This run uses the ASAP7 PDK with modified .lib files. The gates' delay, capacitance and power values were changed, so the results differ from those of the original ASAP7. The other PDK files (.lef, .gds, wire RC) are unchanged.

==> config.mk <==
export PLATFORM = asap7
export DESIGN_NAME = param_updown_counter
export DESIGN_NICKNAME = d
export VERILOG_FILES = /design/src/rtl/counter_pkg.sv /design/src/rtl/counter_prescaler.sv /design/src/rtl/param_updown_counter.sv
export SDC_FILE = /design/constraint.sdc
export NUM_CORES = 1
export LEC_CHECK = 0
export BC_NLDM_LIB_FILES = /design/modified/asap7sc7p5t_AO_RVT_FF_nldm_211120.lib /design/modified/asap7sc7p5t_INVBUF_RVT_FF_nldm_220122.lib /design/modified/asap7sc7p5t_OA_RVT_FF_nldm_211120.lib /design/modified/asap7sc7p5t_SIMPLE_RVT_FF_nldm_211120.lib /design/modified/asap7sc7p5t_SEQ_RVT_FF_nldm_220123.lib
export BUFFER_PORTS_ARGS = -buffer_cell BUFx2_ASAP7_75t_R
export CORE_MARGIN = 0.75
export CORE_UTILIZATION = 50
export CORNER = BC
export CTS_BUF_LIST = BUFx4_ASAP7_75t_R BUFx8_ASAP7_75t_R BUFx16f_ASAP7_75t_R
export DETAILED_ROUTE_END_ITERATION = 6
export PLACE_DENSITY = 0.8
export SYNTH_ARGS = -nofsm -noshare
export SYNTH_HDL_FRONTEND = slang
export SYNTH_SLANG_ARGS = --single-unit
==> constraint.sdc <==
# times in ps, capacitances in fF
create_clock -name clk -period 310 [get_ports clk]
set_input_delay 31 -clock clk [delete_from_list [all_inputs] [get_ports clk]]
set_output_delay 31 -clock clk [all_outputs]
set_load 0.5 [all_outputs]
==> src/rtl/counter_pkg.sv <==
// Shared constants and helpers for the up/down event counter family.
// Direction and bound-mode encodings match the up/sat input pins.
package counter_pkg;

  localparam logic DIR_UP    = 1'b1;
  localparam logic DIR_DOWN  = 1'b0;
  localparam logic MODE_WRAP = 1'b0;
  localparam logic MODE_SAT  = 1'b1;

  // Bits needed to hold values 0..value-1; returns 0 for value <= 1.
  function automatic int unsigned clog2(input int unsigned value);
    int unsigned result;
    int unsigned rem;
    result = 0;
    rem    = (value > 0) ? value - 1 : 0;
    while (rem > 0) begin
      result = result + 1;
      rem    = rem >> 1;
    end
    return result;
  endfunction

endpackage

==> src/rtl/counter_prescaler.sv <==
// Enable-gated prescaler: tick asserts on every PRESCALE-th enabled cycle.
// Collapses to a wire (tick = en) when PRESCALE is 1.
module counter_prescaler
  import counter_pkg::*;
#(
  parameter int unsigned PRESCALE = 1
) (
  input  logic clk,
  input  logic rst,
  input  logic en,
  input  logic sync_clr,
  output logic tick
);

  if (PRESCALE <= 1) begin : gen_bypass
    logic unused_ports;
    assign unused_ports = ^{clk, rst, sync_clr};
    assign tick         = en;
  end else begin : gen_count
    localparam int unsigned PsWidth = clog2(PRESCALE);
    localparam logic [PsWidth-1:0] PsLast = PsWidth'(PRESCALE - 1);

    logic [PsWidth-1:0] ps_q;
    logic [PsWidth-1:0] ps_d;
    logic               tick_c;

    always_comb begin
      tick_c = en && (ps_q == PsLast);
      ps_d   = ps_q;
      if (sync_clr) begin
        ps_d = '0;
      end else if (tick_c) begin
        ps_d = '0;
      end else if (en) begin
        ps_d = ps_q + PsWidth'(1);
      end
    end

    always_ff @(posedge clk or negedge rst) begin
      if (!rst) begin
        ps_q <= '0;
      end else begin
        ps_q <= ps_d;
      end
    end

    assign tick = tick_c;
  end

endmodule

==> src/rtl/param_updown_counter.sv <==
// Parametrised up/down counter over 0..MAX_COUNT with clear, clamped load,
// prescaled stepping and a runtime wrap/saturate choice at the bounds.
module param_updown_counter
  import counter_pkg::*;
#(
  parameter int unsigned WIDTH     = 8,
  parameter int unsigned MAX_COUNT = 255,
  parameter int unsigned PRESCALE  = 1
) (
  input  logic             clk,
  input  logic             rst,
  input  logic             en,
  input  logic             up,
  input  logic             sat,
  input  logic             clr,
  input  logic             load,
  input  logic [WIDTH-1:0] load_val,
  output logic [WIDTH-1:0] count,
  output logic             wrapped,
  output logic             at_bound,
  output logic             is_max,
  output logic             is_zero
);

  if ((WIDTH == 0) || ((WIDTH < 32) && ((MAX_COUNT >> WIDTH) != 0))) begin : gen_bad_width
    $error("param_updown_counter: MAX_COUNT must be < 2**WIDTH");
  end
  if (PRESCALE < 1) begin : gen_bad_prescale
    $error("param_updown_counter: PRESCALE must be >= 1");
  end

  localparam logic [WIDTH-1:0] MaxVal = WIDTH'(MAX_COUNT);

  logic [WIDTH-1:0] count_q;
  logic [WIDTH-1:0] count_d;
  logic             wrapped_q;
  logic             wrapped_d;
  logic             at_bound_q;
  logic             at_bound_d;
  logic             tick;
  logic             cnt_at_max;
  logic             cnt_at_zero;

  // Clear and load both restart the prescaler so the next step is a full period away.
  counter_prescaler #(
    .PRESCALE (PRESCALE)
  ) u_prescaler (
    .clk      (clk),
    .rst      (rst),
    .en       (en),
    .sync_clr (clr | load),
    .tick     (tick)
  );

  assign cnt_at_max  = (count_q == MaxVal);
  assign cnt_at_zero = (count_q == '0);

  always_comb begin
    count_d    = count_q;
    wrapped_d  = 1'b0;
    at_bound_d = 1'b0;
    if (clr) begin
      count_d = '0;
    end else if (load) begin
      count_d = (load_val > MaxVal) ? MaxVal : load_val;
    end else if (tick) begin
      if (up == DIR_UP) begin
        if (!cnt_at_max) begin
          count_d = count_q + WIDTH'(1);
        end else if (sat == MODE_SAT) begin
          at_bound_d = 1'b1;
        end else begin
          count_d   = '0;
          wrapped_d = 1'b1;
        end
      end else begin
        if (!cnt_at_zero) begin
          count_d = count_q - WIDTH'(1);
        end else if (sat == MODE_SAT) begin
          at_bound_d = 1'b1;
        end else begin
          count_d   = MaxVal;
          wrapped_d = 1'b1;
        end
      end
    end
  end

  always_ff @(posedge clk or negedge rst) begin
    if (!rst) begin
      count_q    <= '0;
      wrapped_q  <= 1'b0;
      at_bound_q <= 1'b0;
    end else begin
      count_q    <= count_d;
      wrapped_q  <= wrapped_d;
      at_bound_q <= at_bound_d;
    end
  end

  assign count    = count_q;
  assign wrapped  = wrapped_q;
  assign at_bound = at_bound_q;
  assign is_max   = cnt_at_max;
  assign is_zero  = cnt_at_zero;

endmodule

==> asap7_excerpts/config.mk <==
# From asap7/config.mk (excerpt)
# A value set with ?= is a default, which the design's own settings replace.
export DONT_USE_CELLS          = *x1p*_ASAP7* *xp*_ASAP7*
export DONT_USE_CELLS          += SDF* ICG*
export IO_PLACER_H             ?= M4
export IO_PLACER_V             ?= M5
export MIN_ROUTING_LAYER       ?= M2
export MIN_CLK_ROUTING_LAYER   ?= M4
export MAX_ROUTING_LAYER       ?= M7
==> asap7_excerpts/tech.lef <==
# From asap7/lef/asap7_tech_1x_201209.lef (excerpt)
LAYER M2
  TYPE ROUTING ;
  DIRECTION HORIZONTAL ;
  WIDTH 0.018 ;
  PITCH 0.045 0.036 ;
END M2
LAYER M3
  TYPE ROUTING ;
  DIRECTION VERTICAL ;
  PITCH 0.036 ;
  WIDTH 0.018 ;
END M3
LAYER M4
  TYPE ROUTING ;
  DIRECTION HORIZONTAL ;
  PITCH 0.048 ;
  WIDTH 0.024 ;
END M4
LAYER M5
  TYPE ROUTING ;
  DIRECTION VERTICAL ;
  PITCH 0.048 ;
  WIDTH 0.024 ;
END M5
LAYER M6
  TYPE ROUTING ;
  DIRECTION HORIZONTAL ;
  PITCH 0.064 ;
  WIDTH 0.032 ;
END M6
LAYER M7
  TYPE ROUTING ;
  DIRECTION VERTICAL ;
  PITCH 0.064 ;
  WIDTH 0.032 ;
  TYPE ROUTING ;
  DIRECTION VERTICAL ;
END M7
# From asap7/lef/asap7sc7p5t_28_R_1x_220121a.lef (excerpt)
SITE asap7sc7p5t
  CLASS CORE ;
  SIZE 0.054 BY 0.270 ;
END asap7sc7p5t
==> asap7_excerpts/setRC.tcl <==
# From asap7/setRC.tcl (excerpt)
# Resistance in kohm and capacitance in fF, per um of wire. Final timing uses extracted values instead.
set_layer_rc -layer M2 -resistance 4.62311E-02 -capacitance 1.84542E-01
set_layer_rc -layer M3 -resistance 3.63251E-02 -capacitance 1.53955E-01
set_layer_rc -layer M4 -resistance 2.03083E-02 -capacitance 1.89434E-01
set_layer_rc -layer M5 -resistance 1.93005E-02 -capacitance 1.71593E-01
set_layer_rc -layer M6 -resistance 1.18619E-02 -capacitance 1.76146E-01
set_layer_rc -layer M7 -resistance 1.25311E-02 -capacitance 1.47030E-01
set_wire_rc -signal -resistance 3.23151E-02 -capacitance 1.73323E-01
set_wire_rc -clock -resistance 5.13971E-02 -capacitance 1.44549E-01
==> asap7_excerpts/modified/cells.lib <==
/* Modified .lib (not the original ASAP7 values) */
/* An excerpt, not the whole library; the values are the modified ones that the flow read. Cells:
   for some kinds of gate, the type with the most total area after synthesis (run 1). It also covers
   part of the worst setup path after layout (run 1). Some of that path's arcs have their delay
   table, with only the index points near the path's slews and loads. Of an arc's conditions, only
   those that set its delay on the path are kept. Further tables are examples, with their first few
   index points only. Units and nominal conditions, the same in each file, are given once. Other
   cells, attributes and tables are omitted. */
/* /design/modified/asap7sc7p5t_AO_RVT_FF_nldm_211120.lib (modified) */
library (asap7sc7p5t_AO_RVT_FF_nldm_211120) {
  delay_model : table_lookup;
  capacitive_load_unit (1,ff);
  leakage_power_unit : "1pW";
  time_unit : "1ps";
  voltage_unit : "1V";
  input_threshold_pct_fall : 50;
  input_threshold_pct_rise : 50;
  nom_voltage : 0.77;
  output_threshold_pct_fall : 50;
  output_threshold_pct_rise : 50;
  slew_lower_threshold_pct_fall : 10;
  slew_lower_threshold_pct_rise : 10;
  slew_upper_threshold_pct_fall : 90;
  slew_upper_threshold_pct_rise : 90;
  lu_table_template (delay_template_7x7_x1) {
    variable_1 : input_net_transition;
    variable_2 : total_output_net_capacitance;
  }
  cell (AOI22x1_ASAP7_75t_R) {
    area : 0.1458;
    leakage_power () {
      value : 176.692;
    }
    pin (Y) {
      direction : output;
      function : "(!A1 * !B1) + (!A1 * !B2) + (!A2 * !B1) + (!A2 * !B2)";
      timing () {
        related_pin : "A1";
        timing_sense : negative_unate;
        timing_type : combinational;
        cell_rise (delay_template_7x7_x1) {
          index_1 ("5, 10");
          index_2 ("0.72, 1.44");
          values ( \
            "10.2766, 12.4585", \
            "12.0351, 14.2064" \
          );
        }
      }
    }
    pin (A1) {
      direction : input;
      capacitance : 0.995095;
      rise_capacitance : 0.995095;
      fall_capacitance : 0.980994;
    }
    pin (A2) {
      direction : input;
      capacitance : 1.10802;
      rise_capacitance : 1.10802;
      fall_capacitance : 1.10766;
    }
    pin (B1) {
      direction : input;
      capacitance : 0.915648;
      rise_capacitance : 0.915042;
      fall_capacitance : 0.915648;
    }
    pin (B2) {
      direction : input;
      capacitance : 1.0363;
      rise_capacitance : 1.02418;
      fall_capacitance : 1.0363;
    }
  }
}
/* /design/modified/asap7sc7p5t_INVBUF_RVT_FF_nldm_220122.lib (modified) */
library (asap7sc7p5t_INVBUF_RVT_FF_nldm_211120) {
  lu_table_template (delay_template_7x7_x1) {
    variable_1 : input_net_transition;
    variable_2 : total_output_net_capacitance;
  }
  cell (BUFx6f_ASAP7_75t_R) {
    area : 0.1458;
    leakage_power () {
      value : 258.321;
    }
    pin (Y) {
      direction : output;
      function : "A";
      timing () {
        related_pin : "A";
        timing_sense : positive_unate;
        timing_type : combinational;
        cell_rise (delay_template_7x7_x1) {
          index_1 ("5, 10, 20");
          index_2 ("2.88, 5.76");
          values ( \
            "15.9868, 18.416", \
            "18.2399, 20.6568", \
            "21.8653, 24.3101" \
          );
        }
      }
    }
    pin (A) {
      direction : input;
      capacitance : 1.03986;
      rise_capacitance : 1.03986;
      fall_capacitance : 1.0371;
    }
  }
  cell (INVx1_ASAP7_75t_R) {
    area : 0.04374;
    leakage_power () {
      value : 34.8993;
    }
    pin (Y) {
      direction : output;
      function : "!A";
      timing () {
        related_pin : "A";
        timing_sense : negative_unate;
        timing_type : combinational;
        cell_rise (delay_template_7x7_x1) {
          index_1 ("5, 10, 20");
          index_2 ("0.72, 1.44");
          values ( \
            "5.09658, 7.03448", \
            "6.54694, 8.68469", \
            "8.59948, 11.4391" \
          );
        }
      }
    }
    pin (A) {
      direction : input;
      capacitance : 0.581159;
      rise_capacitance : 0.581126;
      fall_capacitance : 0.581159;
    }
  }
}
/* /design/modified/asap7sc7p5t_OA_RVT_FF_nldm_211120.lib (modified) */
library (asap7sc7p5t_OA_RVT_FF_nldm_211120) {
  lu_table_template (delay_template_7x7_x1) {
    variable_1 : input_net_transition;
    variable_2 : total_output_net_capacitance;
  }
  power_lut_template (power_template_7x7_x1) {
    variable_1 : input_transition_time;
    variable_2 : total_output_net_capacitance;
  }
  cell (OA211x2_ASAP7_75t_R) {
    area : 0.11664;
    pin (Y) {
      direction : output;
      function : "(A1 * B * C) + (A2 * B * C)";
      timing () {
        related_pin : "C";
        timing_sense : positive_unate;
        timing_type : combinational;
        when : "(A1 * A2 * B)";
        cell_fall (delay_template_7x7_x1) {
          index_1 ("10, 20, 40");
          index_2 ("1.44, 2.88, 5.76");
          values ( \
            "43.2926, 47.6983, 54.6854", \
            "48.2465, 52.6596, 59.6239", \
            "58.9595, 63.3756, 70.3199" \
          );
        }
      }
    }
    pin (A1) {
      direction : input;
      capacitance : 0.405875;
      rise_capacitance : 0.402479;
      fall_capacitance : 0.405875;
    }
    pin (A2) {
      direction : input;
      capacitance : 0.427814;
      rise_capacitance : 0.42755;
      fall_capacitance : 0.427814;
    }
    pin (B) {
      direction : input;
      capacitance : 0.327763;
      rise_capacitance : 0.327763;
      fall_capacitance : 0.322718;
    }
    pin (C) {
      direction : input;
      capacitance : 0.335446;
      rise_capacitance : 0.335446;
      fall_capacitance : 0.329356;
    }
  }
  cell (OAI22x1_ASAP7_75t_R) {
    area : 0.1458;
    leakage_power () {
      value : 158.503;
    }
    pin (Y) {
      direction : output;
      function : "(!A1 * !A2) + (!B1 * !B2)";
      timing () {
        related_pin : "B1";
        timing_sense : negative_unate;
        timing_type : combinational;
        when : "(A1 * A2 * !B2)";
        cell_rise (delay_template_7x7_x1) {
          index_1 ("10, 20");
          index_2 ("0.72, 1.44");
          values ( \
            "15.4835, 18.3211", \
            "18.5487, 21.6916" \
          );
        }
      }
      internal_power () {
        related_pin : "B2";
        when : "(!A1 * A2 * !B1)";
        rise_power (power_template_7x7_x1) {
          index_1 ("5, 10, 20");
          index_2 ("0.72, 1.44");
          values ( \
            "0.499051, 0.500376", \
            "0.490499, 0.490908", \
            "0.488956, 0.489948" \
          );
        }
      }
    }
    pin (A1) {
      direction : input;
      capacitance : 0.89823;
      rise_capacitance : 0.885968;
      fall_capacitance : 0.89823;
    }
    pin (A2) {
      direction : input;
      capacitance : 1.00139;
      rise_capacitance : 1.00139;
      fall_capacitance : 1.00067;
    }
    pin (B1) {
      direction : input;
      capacitance : 0.828292;
      rise_capacitance : 0.827257;
      fall_capacitance : 0.828292;
    }
    pin (B2) {
      direction : input;
      capacitance : 0.936945;
      rise_capacitance : 0.936945;
      fall_capacitance : 0.924608;
    }
  }
}
/* /design/modified/asap7sc7p5t_SIMPLE_RVT_FF_nldm_211120.lib (modified) */
library (asap7sc7p5t_SIMPLE_RVT_FF_nldm_250407) {
  lu_table_template (delay_template_7x7) {
    variable_1 : input_net_transition;
    variable_2 : total_output_net_capacitance;
  }
  power_lut_template (power_template_7x7) {
    variable_1 : input_transition_time;
    variable_2 : total_output_net_capacitance;
  }
  cell (AND2x2_ASAP7_75t_R) {
    area : 0.08748;
    cell_leakage_power : 86.82;
    leakage_power () {
      value : 86.82;
    }
    pin (Y) {
      direction : output;
      function : "(A * B)";
      timing () {
        related_pin : "A";
        timing_sense : positive_unate;
        timing_type : combinational;
        cell_rise (delay_template_7x7) {
          index_1 ("5, 10");
          index_2 ("1.44, 2.88, 5.76");
          values ( \
            "15.5394, 18.2002, 22.7901", \
            "16.5766, 19.2349, 23.8187" \
          );
        }
      }
      internal_power () {
        related_pin : "B";
        rise_power (power_template_7x7) {
          index_1 ("5, 10");
          index_2 ("1.44, 2.88");
          values ( \
            "0.606348, 0.626596", \
            "0.597179, 0.614878" \
          );
        }
      }
    }
    pin (A) {
      direction : input;
      capacitance : 0.486353;
      rise_capacitance : 0.486353;
      fall_capacitance : 0.476643;
    }
    pin (B) {
      direction : input;
      capacitance : 0.496229;
      rise_capacitance : 0.49548;
      fall_capacitance : 0.496229;
    }
  }
  cell (NAND2x1_ASAP7_75t_R) {
    area : 0.08748;
    cell_leakage_power : 61.3392;
    leakage_power () {
      value : 61.3392;
    }
    pin (Y) {
      direction : output;
      function : "(!A) + (!B)";
      timing () {
        related_pin : "A";
        timing_sense : negative_unate;
        timing_type : combinational;
        cell_rise (delay_template_7x7) {
          index_1 ("5, 10");
          index_2 ("0.72, 1.44, 2.88");
          values ( \
            "8.14269, 10.2451, 14.3318", \
            "9.86368, 11.9786, 16.0931" \
          );
        }
      }
    }
    pin (A) {
      direction : input;
      capacitance : 0.820025;
      rise_capacitance : 0.820025;
      fall_capacitance : 0.794436;
    }
    pin (B) {
      direction : input;
      capacitance : 0.821218;
      rise_capacitance : 0.819994;
      fall_capacitance : 0.821218;
    }
  }
  cell (NOR2x1_ASAP7_75t_R) {
    area : 0.08748;
    cell_leakage_power : 32.5698;
    leakage_power () {
      value : 32.5698;
    }
    pin (Y) {
      direction : output;
      function : "(!A * !B)";
      timing () {
        related_pin : "A";
        timing_sense : negative_unate;
        timing_type : combinational;
        cell_rise (delay_template_7x7) {
          index_1 ("5, 10, 20");
          index_2 ("0.72, 1.44");
          values ( \
            "8.58054, 10.9695", \
            "10.1218, 12.587", \
            "12.1074, 15.0466" \
          );
        }
      }
    }
    pin (A) {
      direction : input;
      capacitance : 1.01318;
      rise_capacitance : 0.979058;
      fall_capacitance : 1.01318;
    }
    pin (B) {
      direction : input;
      capacitance : 1.0269;
      rise_capacitance : 1.0269;
      fall_capacitance : 1.02507;
    }
  }
  cell (OR3x1_ASAP7_75t_R) {
    area : 0.08748;
    cell_leakage_power : 55.3331;
    leakage_power () {
      value : 55.3331;
    }
    pin (Y) {
      direction : output;
      function : "(A) + (B) + (C)";
    }
    pin (A) {
      direction : input;
      capacitance : 0.490271;
      rise_capacitance : 0.490271;
      fall_capacitance : 0.48935;
    }
    pin (B) {
      direction : input;
      capacitance : 0.45989;
      rise_capacitance : 0.451095;
      fall_capacitance : 0.45989;
    }
    pin (C) {
      direction : input;
      capacitance : 0.484701;
      rise_capacitance : 0.474872;
      fall_capacitance : 0.484701;
    }
  }
  cell (OR4x1_ASAP7_75t_R) {
    area : 0.10206;
    pin (Y) {
      direction : output;
      function : "(A) + (B) + (C) + (D)";
      timing () {
        related_pin : "C";
        timing_sense : positive_unate;
        timing_type : combinational;
        cell_fall (delay_template_7x7) {
          index_1 ("20, 40");
          index_2 ("1.44, 2.88");
          values ( \
            "39.0872, 45.116", \
            "43.0341, 49.1384" \
          );
        }
      }
      timing () {
        related_pin : "D";
        timing_sense : positive_unate;
        timing_type : combinational;
        cell_fall (delay_template_7x7) {
          index_1 ("10, 20, 40, 80");
          index_2 ("0.72, 1.44");
          values ( \
            "33.6287, 37.3094", \
            "35.5566, 39.2475", \
            "38.5987, 42.3679", \
            "42.9586, 46.8279" \
          );
        }
      }
    }
    pin (A) {
      direction : input;
      capacitance : 0.492698;
      rise_capacitance : 0.492698;
      fall_capacitance : 0.491535;
    }
    pin (B) {
      direction : input;
      capacitance : 0.460234;
      rise_capacitance : 0.451608;
      fall_capacitance : 0.460234;
    }
    pin (C) {
      direction : input;
      capacitance : 0.459251;
      rise_capacitance : 0.44975;
      fall_capacitance : 0.459251;
    }
    pin (D) {
      direction : input;
      capacitance : 0.472832;
      rise_capacitance : 0.462503;
      fall_capacitance : 0.472832;
    }
  }
  cell (OR5x2_ASAP7_75t_R) {
    area : 0.13122;
    pin (Y) {
      direction : output;
      function : "(A) + (B) + (C) + (D) + (E)";
      timing () {
        related_pin : "D";
        timing_sense : positive_unate;
        timing_type : combinational;
        cell_fall (delay_template_7x7) {
          index_1 ("10, 20");
          index_2 ("1.44, 2.88, 5.76, 11.52");
          values ( \
            "50.1958, 54.7868, 62.1096, 73.9386", \
            "52.3082, 56.8904, 64.2189, 76.0489" \
          );
        }
      }
    }
    pin (A) {
      direction : input;
      capacitance : 0.425447;
      rise_capacitance : 0.425447;
      fall_capacitance : 0.424322;
    }
    pin (B) {
      direction : input;
      capacitance : 0.391907;
      rise_capacitance : 0.383382;
      fall_capacitance : 0.391907;
    }
    pin (C) {
      direction : input;
      capacitance : 0.390415;
      rise_capacitance : 0.381372;
      fall_capacitance : 0.390415;
    }
    pin (D) {
      direction : input;
      capacitance : 0.390322;
      rise_capacitance : 0.380717;
      fall_capacitance : 0.390322;
    }
    pin (E) {
      direction : input;
      capacitance : 0.421802;
      rise_capacitance : 0.411645;
      fall_capacitance : 0.421802;
    }
  }
  cell (TIEHIx1_ASAP7_75t_R) {
    area : 0.04374;
    cell_leakage_power : 1.23673;
    leakage_power () {
      value : 1.23673;
    }
    pin (H) {
      direction : output;
      function : "1";
    }
  }
}
/* /design/modified/asap7sc7p5t_SEQ_RVT_FF_nldm_220123.lib (modified) */
library (asap7sc7p5t_SEQ_RVT_FF_nldm_220123) {
  lu_table_template (delay_template_7x7) {
    variable_1 : input_net_transition;
    variable_2 : total_output_net_capacitance;
  }
  power_lut_template (passive_power_template_7x1) {
    variable_1 : input_transition_time;
  }
  cell (DFFASRHQNx1_ASAP7_75t_R) {
    area : 0.37908;
    leakage_power () {
      value : 257.406;
    }
    pin (QN) {
      direction : output;
      function : "IQN";
      timing () {
        related_pin : "CLK";
        timing_sense : non_unate;
        timing_type : rising_edge;
        cell_fall (delay_template_7x7) {
          index_1 ("5, 10, 20");
          index_2 ("2.88, 5.76, 11.52");
          values ( \
            "51.4323, 62.0289, 79.1183", \
            "53.124, 63.7174, 80.8061", \
            "56.209, 66.803, 83.8888" \
          );
        }
      }
    }
    pin (CLK) {
      direction : input;
      capacitance : 0.39749;
      rise_capacitance : 0.39749;
      fall_capacitance : 0.397337;
      internal_power () {
        when : "(!D * !RESETN * !SETN * !QN)";
        rise_power (passive_power_template_7x1) {
          index_1 ("5, 10, 20");
          values ( \
            "0.38133, 0.375812, 0.370468" \
          );
        }
      }
    }
    pin (D) {
      direction : input;
      capacitance : 0.492509;
      rise_capacitance : 0.492509;
      fall_capacitance : 0.490204;
    }
    pin (RESETN) {
      direction : input;
      capacitance : 0.634298;
      rise_capacitance : 0.634298;
      fall_capacitance : 0.632239;
    }
    pin (SETN) {
      direction : input;
      capacitance : 0.919923;
      rise_capacitance : 0.918067;
      fall_capacitance : 0.919923;
    }
    ff (IQN,IQNN) {
      clear : "!SETN";
      clocked_on : "CLK";
      next_state : "!D";
      preset : "!RESETN";
    }
  }
}
The following results are with the modified .lib, not the original.
; ---- Cells and area after synthesis (run 1), for the excerpt's cell types
[synth_cells_by_type]
columns = cell, count, total_area_um2
row1 = DFFASRHQNx1, 10, 3.791
row2 = OAI22x1, 7, 1.021
row3 = AND2x2, 11, 0.962
row4 = AOI22x1, 6, 0.875
row5 = OA211x2, 7, 0.816
row6 = INVx1, 16, 0.700
row7 = BUFx6f, 3, 0.437
row8 = NOR2x1, 4, 0.350
row9 = OR3x1, 3, 0.262
row10 = OR4x1, 2, 0.204
row11 = NAND2x1, 2, 0.175
row12 = OR5x2, 1, 0.131
row13 = TIEHIx1, 1, 0.044
row14 = types not in the excerpt (16), 31, 3.251
row15 = all cells, 104, 13.020

; ---- Slew, load and delay along the final worst setup path (run 1)
; Extracted parasitics: loads include the wires, and delays are computed at the effective capacitance, not at the whole load.
[layout_launch]
path_type = reg2reg
launch_clock_arrival_ps = 50.7
[layout_path_arcs]
columns = cell, arc, edges, wire_delay_in_ps, input_transition_ps, fanout, load_fF, cell_delay_ps, t_out_ps
row1 = DFFASRHQNx1, CLK to QN, rise to fall, 0.0, 15.2, 5, 3.50, 56.9, 107.6
row2 = OR4x1, C to Y, fall to fall, 0.1, 33.7, 3, 1.94, 43.8, 151.5
row3 = OR4x1, D to Y, fall to fall, 0.2, 21.6, 1, 0.63, 35.3, 187.1
row4 = OR5x2, D to Y, fall to fall, 0.1, 12.8, 8, 4.41, 59.1, 246.2
row5 = OA211x2, C to Y, fall to fall, 0.6, 30.1, 1, 0.94, 52.1, 298.9
row6 = OAI22x1, B1 to Y, fall to rise, 0.1, 14.9, 1, 0.92, 17.8, 316.8
[layout_capture]
arrival_ps = 316.9
required_ps = 346.2
path_slack_ps = 29.3

The following results are with the modified .lib, not the original.
==> run_results.csv, run 1 <==
group,metric,value,unit
run_status,status,"finished clean",
critical_path,arrival,317,ps
min_path,hold_class,"in -> reg",
global_routing,grt_pass1_wl,491,µm
critical_path,r2r_slack,29,ps
floorplan,rows,18,
placed_design,dp_hpwl,219,µm
cts,post_cts.resized_instances,0,
layout,antennaDiodeCount,0,
timing,tightestPinTransition,66.1,ps
cts,clk_latency,51,ps
timing,period_share,0.906,
power,vdd_drop_max,0.00395,V
global_routing,grt_pass1_vias,1161,
floorplan,top_level_ports,27,
layout,final_cells,182,
timing,hold_ws,0.770,ps
critical_path,cp-start-kind,"flip-flop",
critical_path,reg2reg_to,"count[4]",
timing,rsz0062_at_grt,"no",
power,power_density,9720,nW/µm²
cts,htree_levels,1,
layout,final_cell_mix,"BUFx2, INVx1, AND2x2",
placed_design,placed_area,15.9,µm²
synthesis,syn_area,13.0,µm²
detailed_routing,via_per_inst,6.73,
cts,cts_root_buf,"BUFx4",
synthesis,synth_area_per_cell,0.125,µm²
timing,fmax,3560,MHz
flow_run,drv_cap,0,
layout,layout-drive-gt1-share,0.445,
layout,fin_nets,162,
floorplan,dieWidth,6.60,µm
critical_path,crit_required,346,ps
global_routing,grt_start_max_net_pins,12,
timing,skew,1.07,ps
detailed_routing,drc,0,
synthesis,ys_seq_area_frac,0.291,
detailed_routing,via_count,1225,
placed_design,gp_congestion,0.513,
detailed_routing,routed_wl,300,µm
detailed_routing,antenna_left,0,
detailed_routing,dr.pass1.iters,4,
detailed_routing,wl_m3,146,µm
layout,design_area,16.9,µm²
timing,setup_viol,0,
detailed_routing,wl_m4,39,µm
min_path,min_path_cells,3,
detailed_routing,m2_length,101,µm
synthesis,syn_inst,104,
cts,numCtsBuffers,3,
cts,cts_sinks,10,
layout,area_delta_synth_final,29.6,%
cts,clk_pin_slew,15,ps
timing,max_slew_margin,0.794,
min_path,worstHoldStart,"load_val[4]",
global_routing,gr-total-overflow,0,
critical_path,worstReg2RegStart,"count[4]",
critical_path,rr_worst_depth,5,
cts,clockBufferDepth,2,
detailed_routing,wire_per_inst,1.65,µm
critical_path,cp-startpoint,"count[4]",
timing,drv_slew,0,
critical_path,end_kind,"flip-flop",
timing,fin_tns_setup,0,ps
layout,final_common_cell,"BUFx2",
timing,min_period,281,ps
critical_path,critPathKind,"reg -> reg",
global_routing,grt_use_total,0.0902,
synthesis,synth-seq-cells,10,
timing,hold_viol,0,
detailed_routing,drtIter0Drc,25,
placed_design,place.port_buffers,26,
critical_path,critPathMaxFanout,8,
critical_path,crit_end,"count[4]",
cts,cts_setup_buffers,0,
floorplan,die_area,43.6,µm²
floorplan,initial_utilization,0.528,
synthesis,ys_types,29,
floorplan,core,24.7,µm²
floorplan,dieHeight,6.60,µm
cts,cts_tree,"built",
power,p_leak,9.49,nW
placed_design,dp_cells,171,
synthesis,yosys_warnings,1,
-- Yosys cell counts, drive strengths merged --
library cell	instances	area [µm²]
OA21	2	0.204
AOI22	6	0.875
OR5	2	0.248
AND4	3	0.306
OR3	4	0.394
OAI22	7	1.02
TIEHI	1	0.0437
OR4	2	0.204
NAND2	2	0.175
AOI21	1	0.117
AO32	2	0.233
OAI21	1	0.117
NOR2	4	0.350
AND3	4	0.350
OR2	2	0.204
BUF	8	0.831
AND5	3	0.350
OA211	7	0.816
AO21	2	0.175
AO22	3	0.394
INV	16	0.700
DFFASRHQN	10	3.79
AND2	11	0.962
NOR3	1	0.160
-- per-layer routing --
metal / vias up / part of all wire / GRT usage
M7: - / 0 / 0
M6: 0 / 0 / 0
M5: 0 / 0.040 / 0.0338
M4: 17 / 0.13 / 0.0326
M3: 111 / 0.49 / 0.179
M2: 645 / 0.34 / 0.195
M1: 452 / - / -
-- per-stage QoR --
| step | utilization | setup WS, ps | total power (W) |
|---|---|---|---|
| finish | 0.684 | 29.3 | 0.000164 |
| global route | 0.684 | 23.1 | 0.000169 |
| CTS | 0.681 | 31.0 | 0.000163 |
| detailed placement | 0.644 | 33.2 | 0.000107 |
| global placement | 0.644 | 37.9 | 0.000107 |
| floorplan | - | 35.8 | 0.0000957 |
-- worst min-delay path by stage --
stage,to
after floorplan,at_bound
after global placement,count[0]
after CTS,at_bound
final,count[4]
after global routing,count[6]
after detailed placement,count[1]
-- sequential cells by signal, summed over array words and instances, names as in the netlist --
signal	cells
at_bound	1
count	8
wrapped	1
-- final cells by class --
cell class	count	area [µm²]
Sequential cell	10	3.79
Fill cell	151	7.80
Tie cell	10	0.437
Clock buffer	4	0.481
Timing Repair Buffer	37	2.76
Inverter	16	0.700
Multi-Input combinational cell	69	7.65
Tap cell	36	1.05
-- report_power, final --
group / internal (W) / leakage, nW / switching [W]
combinational: 0.0000337 / 7.68 / 0.0000258
sequential: 0.0000433 / 1.44 / 0.00000636
clock: 0.0000391 / 0.377 / 0.0000156
total: 0.000116 / 9.49 / 0.0000477
-- logic make-up after synthesis --
group / Yosys count / share of synthesized area
AND/OR/NAND/NOR: 38 / 0.284
AO/OA/AOI/OAI: 31 / 0.303
buffers and inverters: 24 / 0.118
other: 1 / 0.00336
flip-flops: 10 / 0.291
-- worst max-delay path, cell delays in order (launching register included) --
cell and delay [ps]:
DFFASRHQNx1 57, OR4x1 44, OR4x1 35, OR5x2 59, OA211x2 52, OAI22x1 18
-- what timing repair did --
action / CTS / global route
setup endpoints to repair: 0 / 0
hold buffers: 6 / 1
endpoints found under the hold margin: 15 / 1
Note: power is estimated with default switching activity, not from simulation.
==> run 2: changes to the inputs <==
Settings changed: CORE_UTILIZATION 50 to 53, PLACE_DENSITY 0.8 to 0.84.
The following results are with the modified .lib, not the original.
==> run_results.csv, run 2 (same netlist as run 1, synthesis figures left out) <==
group,metric,value,unit
critical_path,crit_required,345,ps
timing,hold_viol,0,
detailed_routing,wl_m3,145,µm
min_path,hold_class,"in -> reg",
layout,area_delta_synth_final,27.1,%
floorplan,rows,18,
floorplan,dieHeight,6.46,µm
floorplan,initial_utilization,0.545,
critical_path,slowest_delay,59,ps
timing,fin_tns_setup,0,ps
global_routing,gr-total-overflow,0,
layout,largest_register_ffs,8,
global_routing,grt_pass1_wl,465,µm
placed_design,placed_area,15.9,µm²
layout,design_area,16.5,µm²
detailed_routing,m2_length,92,µm
cts,clk_pin_slew,15,ps
cts,clk_latency,50,ps
floorplan,dieWidth,6.46,µm
detailed_routing,drtIter0Drc,19,
timing,max_slew_margin,0.802,
floorplan,core,23.9,µm²
run_status,status,"finished clean",
cts,htree_levels,1,
detailed_routing,via_count,1159,
global_routing,grt_start_max_net_pins,12,
detailed_routing,wl_m4,30,µm
timing,skew,0.983,ps
critical_path,crit_family,"simple AND/OR/NAND/NOR gates",
critical_path,slowest_stage,"OR5x2",
power,power_density,8860,nW/µm²
critical_path,crit_path_cell_trace,"OR4x1 > OR4x1 > OR5x2 > OA211x2 > OAI22x1",
critical_path,end_kind,"flip-flop",
timing,tightestPinTransition,63.4,ps
timing,min_period,280,ps
floorplan,die_area,41.7,µm²
critical_path,crit_top_cell,"OR4x1",
critical_path,arrival,315,ps
global_routing,grt_pass1_vias,1087,
placed_design,gp_congestion,0.486,
flow_run,drv_cap,0,
timing,rsz0062_at_grt,"no",
critical_path,cp-start-kind,"flip-flop",
cts,clockBufferDepth,2,
cts,cts_tree,"built",
cts,numCtsBuffers,3,
layout,fin_nets,160,
detailed_routing,routed_wl,276,µm
critical_path,critPathKind,"reg -> reg",
timing,fmax,3570,MHz
timing,period_share,0.903,
layout,antennaDiodeCount,0,
power,vdd_drop_max,0.00421,V
detailed_routing,drc,0,
critical_path,critPathMaxFanout,8,
cts,cts_root_buf,"BUFx4",
critical_path,r2r_slack,30,ps
placed_design,place.port_buffers,26,
placed_design,dp_hpwl,214,µm
critical_path,cp_num_buf_inv,0,
global_routing,grt_use_total,0.0867,
detailed_routing,dr.pass1.iters,3,
floorplan,top_level_ports,27,
detailed_routing,via_per_inst,6.47,
timing,drv_slew,0,
detailed_routing,wire_per_inst,1.54,µm
detailed_routing,antenna_left,0,
timing,setup_viol,0,
layout,final_cell_mix,"BUFx2, INVx1, AND2x2",
layout,final_common_cell,"BUFx2",
power,p_leak,9.26,nW
cts,cts_sinks,10,
layout,layout-drive-gt1-share,0.434,
run 2: changes by cell type in the layout (fill, tap and decap cells not counted), sizes merged:
cell	delta
BUF	-3
run 2: metrics by stage:
step / instances / power (W) / hold WS, ps / setup slack (ps) / util
4_1_cts: 179 / 0.000146 / 0.574 / 34.2 / 0.693
6_report: 179 / 0.000147 / 0.357 / 30.2 / 0.693
5_1_grt: 179 / 0.000152 / 0.392 / 26.8 / 0.693
2_1_floorplan: 113 / 0.0000957 / 12.4 / 35.8 / -
3_3_place_gp: 171 / 0.000107 / 37.3 / 38.4 / 0.665
3_5_place_dp: 171 / 0.000107 / 36.9 / 33.9 / 0.665
run 2: final timing paths:
check / start / end / depth (start not counted)
setup / recovery: count[4] / count[4] / 5
hold / removal: load_val[6] / count[6] / 3
setup reg to reg: count[4] / count[4] / 5
max in group asynchronous: rst / count[1] / 2
hold reg to reg: count[4] / count[4] / 1
min in group asynchronous: rst / at_bound / 2
run 2: worst reg2reg max path, delay by kind of cell (launching register included):
family	cells	stage delay, ps
AND/OR/NAND/NOR	3	138
flip-flops	1	56
AO/OA/AOI/OAI	2	71
run 2: timing repair:
| action | 4_1_cts | 5_1_grt |
|---|---|---|
| hold buffers | 5 | 0 |
| setup buffers | 0 | 0 |
| hold endpoints to repair | 14 | 0 |
| resized for setup | 0 | 0 |
run 2: layer usage:
| metal | track usage | vias to the layer above | part of all wire |
|---|---|---|---|
| M1 | - | 447 | - |
| M2 | 0.188 | 606 | 0.33 |
| M3 | 0.184 | 88 | 0.53 |
| M4 | 0.0252 | 18 | 0.11 |
| M5 | 0.0241 | 0 | 0.029 |
| M6 | 0 | 0 | 0 |
| M7 | 0 | - | 0 |
run 2: layout make-up:
cell class              count  area [µm²]
multi-input cells          69        7.65
fillers                   151        7.33
flip-flops and latches     10        3.79
repair buffers             35        2.61
well taps                  36        1.05
inverters                  16       0.700
tie cells                  10       0.437
clock buffers               3       0.306
run 2: power breakdown:
| group | leakage [nW] | internal, W | switching [W] | total, W |
|---|---|---|---|---|
| sequential | 1.44 | 0.0000434 | 0.00000627 | 0.0000496 |
| combinational | 7.59 | 0.0000333 | 0.0000254 | 0.0000587 |
| clock | 0.226 | 0.0000241 | 0.0000142 | 0.0000384 |
| total | 9.26 | 0.000101 | 0.0000459 | 0.000147 |
==> run 3: changes to the inputs <==
Settings changed: ABC_AREA set to 1, CAP_MARGIN set to 20, CORE_UTILIZATION 53 to 56, PLACE_DENSITY 0.84 to 0.85, SLEW_MARGIN set to 40.
The following results are with the modified .lib, not the original.
==> run_results.csv, run 3 <==
group,metric,value,unit
synthesis,yosysTopAreaCell,"NAND2x1",
detailed_routing,wl_m3,166,µm
synthesis,ys_types,22,
synthesis,synth_xor_area_frac,0,
detailed_routing,dr.pass1.iters,2,
floorplan,dieWidth,7.07,µm
floorplan,dieHeight,7.07,µm
critical_path,critPathMaxFanout,10,
power,power.internal,0.0000977,W
placed_design,dp_hpwl,274,µm
cts,numCtsBuffers,3,
detailed_routing,antenna_left,0,
layout,antennaDiodeCount,0,
global_routing,grt_use_total,0.0878,
synthesis,yosys.area.top_type_share,0.221,
global_routing,grt_pass1_wl,560,µm
cts,clk_pin_slew,13,ps
synthesis,yosys_warnings,1,
global_routing,gr-total-overflow,0,
synthesis,synth_compound_area_frac,0.118,
critical_path,reg2reg_to,"count[2]",
power,power_density,7860,nW/µm²
power,switching_power,0.0000625,W
layout,area_delta_synth_final,17.4,%
synthesis,synthAdderAreaFrac,0,
timing,min_period,246,ps
timing,period_share,0.793,
power,clock_power_share,0.230,
critical_path,critPathKind,"reg -> reg",
synthesis,yosysMostFrequentCell,"NAND2x1",
synthesis,synth_commonest_cells,"NAND2x1, INVx1, NAND3x1",
critical_path,worstReg2RegStart,"count[1]",
power,p_leak,10.2,nW
critical_path,slowest_delay,64,ps
placed_design,place.port_buffers,26,
critical_path,crit_required,346,ps
detailed_routing,wire_per_inst,1.48,µm
timing,fmax,4070,MHz
cts,htree_levels,1,
critical_path,slowest_stage,"DFFASRHQNx1",
synthesis,syn_inst,148,
run_status,status,"finished clean",
synthesis,synth_area_per_cell,0.117,µm²
floorplan,top_level_ports,27,
min_path,hold_class,"in -> async",
power,p_comb_frac,0.443,
critical_path,rr_worst_depth,8,
synthesis,synthSimpleGateAreaFrac,0.565,
layout,final_cells,218,
critical_path,crit_family,"simple AND/OR/NAND/NOR gates",
synthesis,async_flop_share,1.00,
global_routing,grt_pass1_vias,1302,
floorplan,initial_utilization,0.579,
detailed_routing,via_per_inst,5.91,
layout,largest_register_ffs,8,
detailed_routing,via_count,1288,
timing,drv_slew,0,
flow_run,drv_cap,0,
synthesis,synth_comb_area_leader,"simple AND/OR/NAND/NOR gates",
placed_design,dp_cells,214,
global_routing,grt_start_max_net_pins,16,
critical_path,r2r_slack,64,ps
timing,fin_tns_setup,0,ps
timing,max_slew_margin,0.614,
cts,cts_sinks,10,
critical_path,cp_num_cells,8,
layout,fin_nets,195,
cts,cts_root_buf,"BUFx4",
synthesis,synth_flop_cell,"DFFASRHQNx1",
placed_design,gp_congestion,0.503,
cts,cts_tree,"built",
synthesis,synthTopCellsByArea,"NAND2x1, DFFASRHQNx1, NAND3x1",
critical_path,end_kind,"flip-flop",
timing,hold_viol,0,
timing,rsz0062_at_grt,"no",
layout,final_cell_mix,"NAND2x1, BUFx2, INVx1",
timing,setup_viol,0,
layout,layout-drive-gt1-share,0.242,
floorplan,rows,20,
timing,skew,0.962,ps
synthesis,syn_area,17.4,µm²
cts,cts_setup_buffers,0,
critical_path,arrival,282,ps
critical_path,crit_path_cell_trace,"NOR2x2 > NAND2x2 > OAI21x1 > NAND3x1 > NAND2x2 > NAND2x2 > NOR2x2 > NOR2x2",
floorplan,die_area,50.0,µm²
cts,clk_latency,50,ps
detailed_routing,drtIter0Drc,15,
layout,final_common_cell,"NAND2x1",
detailed_routing,m2_length,109,µm
critical_path,cp_num_buf_inv,0,
power,switching_share,0.390,
detailed_routing,routed_wl,322,µm
power,vdd_drop_max,0.00349,V
timing,tightestPinTransition,124,ps
power,power_frac_seq,0.328,
synthesis,synth-seq-cells,10,
cts,clockBufferDepth,2,
critical_path,cp-start-kind,"flip-flop",
floorplan,core,30.0,µm²
synthesis,ys_seq_area_frac,0.218,
detailed_routing,drc,0,
detailed_routing,wl_m4,35,µm
[run 3: worst max-delay path by stage]
| stage | from | to | slack (ps) |
|---|---|---|---|
| finish | count[1] | count[2] | 64 |
| global route | count[2] | count[2] | 55 |
| CTS | count[1] | count[2] | 66 |
| detailed placement | count[1] | count[2] | 67 |
| global placement | count[1] | count[2] | 73 |
| floorplan | count[1] | count[2] | 84 |
[run 3: layer usage]
metal  track usage  vias to the layer above  part of all wire
M4          0.0185                       19              0.11
M5          0.0270                        0             0.034
M6               0                        0                 0
M1               -                      511                 -
M7               0                        -                 0
M3           0.184                       87              0.52
M2           0.197                      671              0.34
[run 3: power groups by stage]
stage               sequential (W)  combinational [W]  clock (W)
finish                   0.0000525          0.0000710  0.0000368
floorplan                0.0000473          0.0000651          0
CTS                      0.0000525          0.0000710  0.0000370
detailed placement       0.0000534          0.0000704          0
global placement         0.0000532          0.0000693          0
global route             0.0000531          0.0000751  0.0000383
[run 3: layout make-up]
class	instances	area (µm²)
inverter	19	0.846
multi-input combinational	109	11.9
clock buffer	3	0.306
sequential	10	3.79
timing repair buffer	27	1.97
fill	163	9.64
tie	10	0.437
tap	40	1.17
[run 3: logic make-up (layout without fill, tap and decap cells)]
family / after synthesis / after routing
simple gates: 90 / 90
buf+inv: 28 / 49
compound gates: 19 / 19
flops: 10 / 10
other cells: 1 / 10
[run 3: per-stage QoR]
step / hold WS, ps / cell area [µm²] / setup WS [ps] / total power [W] / util
after detailed placement: 37.0 / 20.0 / 67.1 / 0.000124 / 0.667
final: 0.841 / 20.4 / 64.2 / 0.000160 / 0.679
after CTS: 0.868 / 20.4 / 65.8 / 0.000161 / 0.679
after floorplan: 12.4 / 17.8 / 83.8 / 0.000112 / -
after global routing: 2.02 / 20.4 / 54.9 / 0.000166 / 0.679
after global placement: 37.3 / 20.0 / 73.1 / 0.000122 / 0.667
[run 3: what timing repair did]
item / 4_1_cts / 5_1_grt
hold buffers: 1 / 0
hold endpoints to repair: 10 / 0
gates resized for setup: 0 / 0
